===== src/rtl/uart_rx_fifo.sv =====
// uart_rx_fifo: receive buffer placed directly after the UART receiver.
// It captures one character on each rising edge of the receiver's done level
// and stores it in a DEPTH-entry circular FIFO. The consumer reads through a
// first-word-fall-through valid/ready port. The block also reports fill level,
// full and empty status, and a sticky overflow flag.
//
// Ports
//   CLKip      clock, same domain as the receiver
//   rst        synchronous, active-high reset
//   DONEi      receiver done level (high for several cycles per character)
//   DATAi      receiver data, valid while DONEi is high
//   RD_READYi  consumer accepts the head entry
//   RD_VALIDo  head entry valid (not empty)
//   RD_DATAo   head entry (oldest character)
//   COUNTo     number of stored entries, 0..DEPTH
//   FULLo      COUNTo == DEPTH
//   EMPTYo     COUNTo == 0
//   OVFo       sticky overflow flag (a character was dropped while full)
//   OVF_CLRi   clears OVFo on the next clock; a same-cycle overflow wins
module uart_rx_fifo #(
    parameter int unsigned DATA_WDTH = 8,
    parameter int unsigned DEPTH     = 16
) (
    input  logic                         CLKip,
    input  logic                         rst,
    input  logic                         DONEi,
    input  logic [DATA_WDTH-1:0]         DATAi,
    input  logic                         RD_READYi,
    output logic                         RD_VALIDo,
    output logic [DATA_WDTH-1:0]         RD_DATAo,
    output logic [$clog2(DEPTH+1)-1:0]   COUNTo,
    output logic                         FULLo,
    output logic                         EMPTYo,
    output logic                         OVFo,
    input  logic                         OVF_CLRi
);

    localparam int unsigned PTR_W = $clog2(DEPTH);
    localparam int unsigned CNT_W = $clog2(DEPTH + 1);

    logic [DATA_WDTH-1:0] mem [DEPTH];
    logic [PTR_W-1:0]     wr_ptr;
    logic [PTR_W-1:0]     rd_ptr;
    logic [CNT_W-1:0]     count;
    logic                 done_d;
    logic                 ovf;

    logic push_req;
    logic pop;
    logic push;
    logic ovf_evt;

    // Status is decoded from the registered count only, so RD_READYi never
    // reaches RD_VALIDo or RD_DATAo combinationally.
    assign EMPTYo    = (count == CNT_W'(0));
    assign FULLo     = (count == CNT_W'(DEPTH));
    assign RD_VALIDo = ~EMPTYo;
    assign COUNTo    = count;
    assign OVFo      = ovf;
    assign RD_DATAo  = mem[rd_ptr];

    // One request per DONEi high period; a pop frees a slot in the same cycle.
    assign push_req = DONEi & ~done_d;
    assign pop      = RD_VALIDo & RD_READYi;
    assign push     = push_req & (~FULLo | pop);
    assign ovf_evt  = push_req & FULLo & ~pop;

    // Control state; done_d resets high so a level already high at reset
    // release is not treated as a new character.
    always_ff @(posedge CLKip) begin
        if (rst) begin
            done_d <= 1'b1;
            wr_ptr <= '0;
            rd_ptr <= '0;
            count  <= '0;
            ovf    <= 1'b0;
        end else begin
            done_d <= DONEi;
            if (push) begin
                wr_ptr <= wr_ptr + PTR_W'(1);
            end
            if (pop) begin
                rd_ptr <= rd_ptr + PTR_W'(1);
            end
            case ({push, pop})
                2'b10:   count <= count + CNT_W'(1);
                2'b01:   count <= count - CNT_W'(1);
                default: count <= count;
            endcase
            if (ovf_evt) begin
                ovf <= 1'b1;
            end else if (OVF_CLRi) begin
                ovf <= 1'b0;
            end
        end
    end

    // Storage array; contents are intentionally not reset.
    always_ff @(posedge CLKip) begin
        if (push) begin
            mem[wr_ptr] <= DATAi;
        end
    end

endmodule


===== config.mk =====
export PLATFORM = ihp-sg13g2
export DESIGN_NAME = uart_rx_fifo
export DESIGN_NICKNAME = d
export VERILOG_FILES = /design/src/rtl/uart_rx_fifo.sv
export SDC_FILE = /design/constraint.sdc
export NUM_CORES = 1
export LEC_CHECK = 0
export ABC_CLOCK_PERIOD_IN_PS = 1890
export BUFFER_PORTS_ARGS = -buffer_cell sg13g2_buf_2
export CAP_MARGIN = 20
export CORE_UTILIZATION = 55
export CTS_CLUSTER_DIAMETER = 200
export DETAILED_ROUTE_END_ITERATION = 10
export GPL_ROUTABILITY_DRIVEN = 0
export GPL_TIMING_DRIVEN = 1
export PLACE_DENSITY = 0.75
export SETUP_SLACK_MARGIN = 0.5
export SYNTH_ARGS = -nofsm -noshare
export SYNTH_HDL_FRONTEND = slang
export SYNTH_SLANG_ARGS = --single-unit

===== constraint.sdc =====
create_clock -name CLKip -period 1.89 [get_ports CLKip]
set_clock_uncertainty 0.1 [all_clocks]
set_input_delay 0.0945 -clock CLKip [delete_from_list [all_inputs] [get_ports CLKip]]
set_output_delay 0.0945 -clock CLKip [all_outputs]
set_load 0.01 [all_outputs]

# [Yosys cells after proc, flatten, opt, wreduce, memory -nomap -nowiden]
# Memory sizes are Yosys's and may differ from the RTL's. A register that Yosys moved wholly into a read port is not among the register bits.
# Index checks and enable logic that the tools add are counted.
[totals] ram_bits=128 register_bits=15 wordCells=33 in_bits=13 out_inout_bits=17 mem_count=1 mem_bits_ro=0 latchBits=0
[memory_table] name="mem" depth=16 word_bits=8 rd=1 rd_ports_with_merged_regs=1 wr=1 line_no="41" text="logic [DATA_WDTH-1:0] mem [DEPTH];"
[classes] n_reduce_logical=3 mul=0 div=0 eq_ne=3 order_cmp=0 bitwise=10 mux=7 n_shift=0 addsub=4
[ops] cell="$pmux 5 s2" count=1
[ops] cell="$add 4x1->4 const B" count=2
[ops] cell="$mux 4" count=2
[ops] cell="$add 5x1->5 const B" count=1
[ops] cell="$and 1x1->1" count=5
[ops] cell="$eq 5x5->1 const B" count=1
[ops] cell="$logic_not 5->1" count=1
[ops] cell="$sub 5x1->5 const B" count=1
[ops] cell="$mux 1" count=4
[ops] cell="$not 1->1" count=4
[ops] cell="$reduce_bool 2->1" count=2
[ops] cell="$eq 2x1->1 const B" count=1
[ops] cell="$eq 2x2->1 const B" count=1
[ops] cell="$or 1x1->1" count=1

# [Longest topological paths before layout]
# Gate-level depths: netlist of run 1.
[logic_depth] ltp_word=7 mapped_depth=8 depth_no_buf=6

# [Worst setup path before layout of run 1]
# No wires, ideal clock.
[synth_timing] kind="reg2reg" startpoint="register count[0] (netlist: COUNTo[0])" endpoint="memory mem[14][3]" path_stages_with_launch=9 path_slack_ns=0.482 synth_period_minus_slack_ns=1.408 path_buffers=3 setup_ns=0.122 arrival_time_ns=1.186 cell_sequence="dfrbpq_1 -> buf_16 -> or4_2 -> buf_2 -> o21ai_1 -> nor3_2 -> nand3_1 -> buf_4 -> mux2_1"
[synth_via] elab_chain_cells=7
[synth_rtl] item="from (decl)" line_no="44" text="logic [CNT_W-1:0] count;"
[synth_rtl] item="from (signal assigned)" line_no="86" text="2'b10: count <= count + CNT_W'(1);"
[synth_rtl] item="from (signal assigned)" line_no="87" text="2'b01: count <= count - CNT_W'(1);"
[synth_rtl] item="from (signal assigned)" line_no="88" text="default: count <= count;"
[synth_rtl] item="$logic_not 5->1" line_no="55" text="assign EMPTYo = (count == CNT_W'(0));"
[synth_rtl] item="$not 1->1" line_no="57" text="assign RD_VALIDo = ~EMPTYo;"
[synth_rtl] item="$and 1x1->1" line_no="64" text="assign pop = RD_VALIDo & RD_READYi;"
[synth_rtl] item="$or 1x1->1 *" line_no="65" text="assign push = push_req & (~FULLo | pop);"
[synth_rtl] item="$and 1x1->1 *" line_no="65"
[synth_rtl] item="$mux 1 *" line_no="100" text="if (push) begin"
[synth_rtl] item="$mux 1 (not written as such) *" line_no="101" text="mem[wr_ptr] <= DATAi;"
[synth_rtl] item="to (decl)" line_no="41"
# Mark *: on every way between the ends. The rest lies on a longest branch, timed or not.

==> impl_metrics.py, run 1 <==
metrics = {
    "synth": {
        "synth-seq-cells": 147,
        "avgSynthCellArea_um2": 26.8,
        "yosys-top-cells-area": "dfrbpq_1 57%, mux2_1 19%, mux4_1 12%",
        "synth_area_leader_cell": "dfrbpq_1",
        "ys.flop_type": "dfrbpq_1",
        "syn_area_mm2": 0.0126,
        "yosys.cell_count.top_type": "dfrbpq_1",
        "yosys-top-cells-count": "147 x dfrbpq_1, 129 x mux2_1, 40 x mux4_1, 28 x buf_1, 23 x nor2_1",
        "synth_warnings": 1,
        "yosysSeqAreaShare_pct": 57.4,
        "netlist.area_leader.share_pct": 57.4,
        "synthDistinctLibCells": 30,
        "syn_inst": 468,
    },
    "die": {
        "start_util_pct": 56.5,
        "rows": 39,
        "core_mm2": 0.0222,
        "boundaryPins": 30,
        "die_w_um": 186,
        "die_area_mm2": 0.0346,
        "die_y_um": 186,
        "tapCellCount": 0,
    },
    "sta": {
        "setup_viol": 0,
        "whs_ns": 0.125,
        "slew_headroom_pct": 83.4,
        "worst_slack_ns": 0.375,
        "layout_min_cycle_time_ns": 1.52,
        "rsz0062_at_grt": "yes",
        "drv_fanout": 1,
        "finalSetupTns_ns": 0,
        "slew_viol_final": 0,
        "max_clock_freq_ghz": 0.660,
        "worstMarginPinSlew_ns": 0.415,
        "finalCritPeriodShare_pct": 80.2,
        "hold_viol": 0,
    },
    "pwr": {
        "switching_share_pct": 18.0,
        "p_seq_share_pct": 48.5,
        "comb_power_share_pct": 12.5,
        "pwr-share-clk_pct": 38.9,
        "power.switching_mw": 1.69,
        "peakVddDrop_v": 0.0110,
        "p_int_mw": 7.68,
        "leakagePower_nw": 519,
        "cellPowerDensity_mw_per_mm2": 574,
    },
    "place": {
        "pre_cts_slack_ns": 0.107,
        "numPortBuffers": 29,
        "dp_hpwl_um": 14200,
        "place_inst": 635,
    },
    "critical_path": {
        "crit_path_start_kind": "register",
        "crit_arrival_ns": 1.32,
        "worstSetupPathType": "reg2out",
        "worstPathMaxFanout": 7,
        "end_kind": "output port",
        "worstPathRequired_ns": 1.70,
    },
    "cells_and_area": {
        "areaGrowthSynthToFinish_pct": 30.0,
        "post-route-util_pct": 73.5,
        "instances_no_fill": 753,
        "drive_gt1_share_pct": 19.4,
        "nets": 754,
        "antenna_cells": 0,
        "multiInputGateArea_mm2": 0.00478,
        "num-fill-cells": 811,
        "ff_latch_area_mm2": 0.00722,
    },
    "clock_network": {
        "clkSlewWorstSetupHoldPaths_ns": 0.03,
        "root_buffer": "buf_8",
        "ctsHtreeMaxLevel": 5,
        "cts.sinks": 147,
        "clk_latency_ns": 0.37,
        "cts_buffers": 49,
        "cts_tree": "done",
        "clk_path_buf_depth": 3,
    },
    "drt": {
        "wl_per_cell_um": 29.6,
        "wl_metal3_um": 9800,
        "drc": 0,
        "ant_nets": 0,
        "dr.first_iter.drc_count": 224,
        "via_per_inst": 5.90,
        "wl_metal4_um": 602,
        "first_pass_iters": 4,
        "vias": 4440,
        "wl_metal2_um": 11900,
        "routed_wl_um": 22300,
        "maxUsedRoutingLayer": "Metal4",
    },
    "global_route": {
        "groute.usage.overall_pct": 8.64,
        "overflow": 0,
        "antenna_found_initial": 0,
        "grt_max_degree": 17,
        "grt_pass1_vias": 4729,
        "grt_pass1_wl_um": 33300,
    },
    "flow_run": {
        "maxCapViolations": 0,
    },
    "outcome": {
        "status": "finished with violations",
        "violations": "max-fanout violations",
    },
    "min_path": {
        "holdCritPathClass": "in2reg",
    },
}
==> critical path: stages, from the launching register on <==
cell and delay [ns]:
dfrbpq_2 0.28, buf_1 0.14, buf_8 0.10, mux4_1 0.14, mux4_1 0.19, buf_2 0.09
==> metal layers <==
metal / global-route usage [%] / vias up
Metal5: 0 / -
Metal4: 0.0904 / 0
Metal3: 14.0 / 86
Metal2: 21.2 / 2093
Metal1: - / 2261
==> power by group through the flow <==
stage / logic (mW) / registers, mW / clock network, mW
6_report: 1.18 / 4.55 / 3.65
5_1_grt: 1.25 / 4.56 / 3.83
4_1_cts: 1.11 / 4.55 / 3.66
3_5_place_dp: 1.01 / 4.57 / 0
3_3_place_gp: 1.00 / 4.56 / 0
2_1_floorplan: 0.840 / 4.51 / 0
==> state kept, by name, indices dropped and copies added, names as in the netlist, named ones only <==
| register | count |
|---|---|
| mem | 128 |
| COUNTo | 5 |
| rd_ptr | 4 |
| wr_ptr | 4 |
| OVFo | 1 |
| done_d | 1 |
==> repair_timing <==
item	in CTS	in global routing
setup buffers	25	18
hold buffers	12	0
pin swaps	7	8
endpoints found under the hold margin	98	0
resized for setup	46	31
endpoints found under the setup margin	137	121
==> cell families (layout without fill, tap and decap cells) <==
group,count (synthesis),count (layout),synth area share [%]
other,1,147,0.0578
DFF,147,147,57.4
AOI/OAI and AO/OA,13,13,1.08
xor gates and xnor gates,9,9,1.04
buffers and inverters,62,201,4.99
muxes,169,169,30.8
and+or+nand+nor,67,67,4.70
==> cells in the final DEF (no fill, tap or decap), types with 7 or more instances in the layout <==
master	netlist	layout
inv_1	8	21
nor2_1	23	21
buf_16	1	18
buf_2	7	37
dlygate4sd3_1	0	12
dfrbpq_1	147	139
mux2_1	129	129
a21oi_1	7	7
dfrbpq_2	0	8
tiehi	1	147
buf_1	28	52
mux4_1	40	40
buf_8	1	59
==> per-stage QoR <==
step	total power [mW]	cell area, um2
final	9.37	16300
after global routing	9.64	16300
after CTS	9.31	16000
after detailed placement	5.58	13700
after global placement	5.56	13700
after floorplan	5.35	13600
==> final cells by class <==
cell class                 count  share of cell area [%]
inverter                       8                   0.267
sequential                   147                    44.2
clock buffer                  50                    9.26
tie                          147                    6.54
clock inverter                13                   0.433
timing repair buffer         130                    10.0
multi-input combinational    258                    29.3
==> path summary, 6_finish.rpt <==
path / from / to / slack [ns] / depth (start not counted)
setup / recovery: register / RD_DATAo[1] / 0.37 / 5
hold / removal: rst / COUNTo[2] / 0.13 / 3
hold reg to reg: mem[13][4] / mem[13][4] / 0.21 / 1
setup reg to reg: COUNTo[1] / mem[14][3] / 0.47 / 8
No activity file was read; power rests on OpenSTA's default activity.
==> run 2: changes to the inputs <==
--- a/config.mk
+++ b/config.mk
@@ -5,7 +5,7 @@
 export SDC_FILE = /design/constraint.sdc
 export NUM_CORES = 1
 export LEC_CHECK = 0
-export ABC_CLOCK_PERIOD_IN_PS = 1890
+export ABC_CLOCK_PERIOD_IN_PS = 1400
 export BUFFER_PORTS_ARGS = -buffer_cell sg13g2_buf_2
 export CAP_MARGIN = 20
 export CORE_UTILIZATION = 55
==> constraint.sdc (replaced) <==
create_clock -name CLKip -period 1.4 [get_ports CLKip]
set_clock_uncertainty 0.1 [all_clocks]
set_input_delay 0.07 -clock CLKip [delete_from_list [all_inputs] [get_ports CLKip]]
set_output_delay 0.07 -clock CLKip [all_outputs]
set_load 0.01 [all_outputs]
==> run 2 against run 1 <==
  * The run ends with max-fanout violations, negative setup slack unresolved
  * Sequential share of layout area down 2.8 points
  * Power increased by 45%
  * Clock power up 35%
  * First-iteration DRC count rose by 27%
  * Combinational power up 120%
  * Utilization rose by 4.9 points
  * Register-to-register slack worse by 0.55 ns
  * Worst setup slack worse by 0.46 ns
  * Count of clock-buffer cells in the layout decreased by 1
  * Global-route usage is 0.64 points higher
==> impl_metrics.py, run 2 (synthesized netlist as in run 1, its figures left out) <==
metrics = {
    "clock_network": {
        "clk_latency_ns": 0.37,
        "cts_buffers": 49,
        "cts.sinks": 147,
        "cts_tree": "done",
        "root_buffer": "buf_8",
        "ctsHtreeMaxLevel": 5,
        "clkSlewWorstSetupHoldPaths_ns": 0.02,
        "clk_path_buf_depth": 3,
    },
    "drt": {
        "wl_per_cell_um": 33.0,
        "via_per_inst": 5.99,
        "routed_wl_um": 25500,
        "first_pass_iters": 4,
        "wl_metal3_um": 10500,
        "wl_metal2_um": 13800,
        "ant_nets": 0,
        "vias": 4628,
        "dr.first_iter.drc_count": 284,
        "drc": 0,
        "wl_metal4_um": 1170,
    },
    "pwr": {
        "peakVddDrop_v": 0.0105,
        "leakagePower_nw": 493,
        "fin_total_pwr_mw": 13.6,
        "cellPowerDensity_mw_per_mm2": 781,
    },
    "die": {
        "boundaryPins": 30,
        "die_y_um": 186,
        "rows": 39,
        "tapCellCount": 0,
        "die_area_mm2": 0.0346,
        "core_mm2": 0.0222,
        "start_util_pct": 56.5,
        "die_w_um": 186,
    },
    "critical_path": {
        "worstSetupPathType": "reg2out",
        "crit_path_start_kind": "register",
        "worstPathMaxFanout": 7,
        "cp_cell_sequence": "buf_16 -> buf_1 -> mux4_1 -> mux4_1 -> buf_2",
        "timing.rr.start": "COUNTo[2]",
        "r2r_end": "mem[14][5]",
        "worstSetupEndpoint": "RD_DATAo[3]",
        "cp_common_cell": "mux4_1",
        "reg2regPathDepth": 9,
        "max_stage_delay_ns": 0.25,
        "crit_arrival_ns": 1.31,
        "worstPathRequired_ns": 1.23,
        "end_kind": "output port",
        "worst_path_max_delay_cell": "mux4_1",
        "reg2reg_setup_slack_ns": -0.08,
    },
    "flow_run": {
        "maxCapViolations": 0,
    },
    "global_route": {
        "grt_pass1_wl_um": 35400,
        "grt_max_degree": 17,
        "antenna_found_initial": 0,
        "groute.usage.overall_pct": 9.28,
        "grt_pass1_vias": 4896,
        "overflow": 0,
    },
    "sta": {
        "slew_headroom_pct": 84.1,
        "layout_min_cycle_time_ns": 1.48,
        "rsz0062_at_grt": "yes",
        "whs_ns": 0.0568,
        "slew_viol_final": 0,
        "worst_slack_ns": -0.0844,
        "hold_viol": 0,
        "finalCritPeriodShare_pct": 106,
        "drv_fanout": 1,
        "worstMarginPinSlew_ns": 0.400,
        "setup_viol": 73,
        "max_clock_freq_ghz": 0.674,
    },
    "outcome": {
        "violations": "max-fanout violations, negative setup slack",
        "status": "finished with violations",
    },
    "cells_and_area": {
        "antenna_cells": 0,
        "instances_no_fill": 772,
        "drive_gt1_share_pct": 26.6,
        "largest_reg_flops": 128,
        "final_common_cell": "tiehi",
        "areaGrowthSynthToFinish_pct": 38.7,
        "final_cell_mix": "147 x tiehi, 141 x dfrbpq_1, 129 x mux2_1, 82 x buf_8",
        "nets": 774,
        "regMostFlops": "mem",
        "postLayoutCellArea_mm2": 0.0174,
    },
    "min_path": {
        "holdCritPathClass": "in2reg",
    },
    "place": {
        "numPortBuffers": 29,
        "dp_hpwl_um": 15000,
        "place_inst": 661,
        "placed_area_mm2": 0.0142,
    },
}
==> run 2: power by group <==
group	switching, mW	internal [mW]
clock	1.51	3.41
sequential	0.111	5.98
combinational	0.906	1.67
==> run 2: layer usage <==
metal / global-route usage [%] / up-vias / part of all wire (%)
Metal5: 0 / - / 0
Metal4: 0.245 / 0 / 4.6
Metal3: 14.3 / 152 / 41
Metal2: 23.6 / 2173 / 54
Metal1: - / 2303 / -
==> run 2: worst max-delay path, delay by kind of cell, from the launching register on <==
| family | cells | cell delay [ns] |
|---|---|---|
| buffers and inverters | 3 | 0.29 |
| muxes | 2 | 0.45 |
| DFF | 1 | 0.20 |
==> run 2: area by class of cell <==
class                   instances  area, um2
flip-flops and latches        147       7210
multi-input cells             258       4870
fillers                       691       4810
repair buffers                150       2630
clock buffers                  49       1500
tie cells                     147       1070
clock inverters                13       70.8
inverters                       8       49.0
==> run 2: per-stage QoR <==
step | util (%) | setup TNS (ns) | setup slack (ns)
finish | 78.4 | -4.05 | -0.0844
detailed placement | 63.9 | 0 | 0.0344
global route | 78.4 | -7.87 | -0.141
floorplan | - | 0 | 0.0319
global placement | 63.9 | 0 | 0.0637
CTS | 75.8 | -0.657 | -0.0910
==> run 2: how the worst min path moves through the flow <==
stage                     startpoint      to  slack [ns]  depth (start not counted)
final                          DONEi    OVFo        0.06                          5
after global routing           DONEi    OVFo        0.07                          5
after CTS                      DONEi    OVFo      -0.003                          5
after detailed placement         rst    OVFo        0.15                          2
after global placement           rst    OVFo        0.14                          2
after floorplan                DONEi  done_d        0.08                          1
==> run 2: repair_timing <==
item	CTS	global route
setup buffers	18	18
setup endpoints to repair	160	162
endpoints found under the hold margin	115	0
gates resized for setup	98	41
pin swaps	17	18
hold buffers	13	0
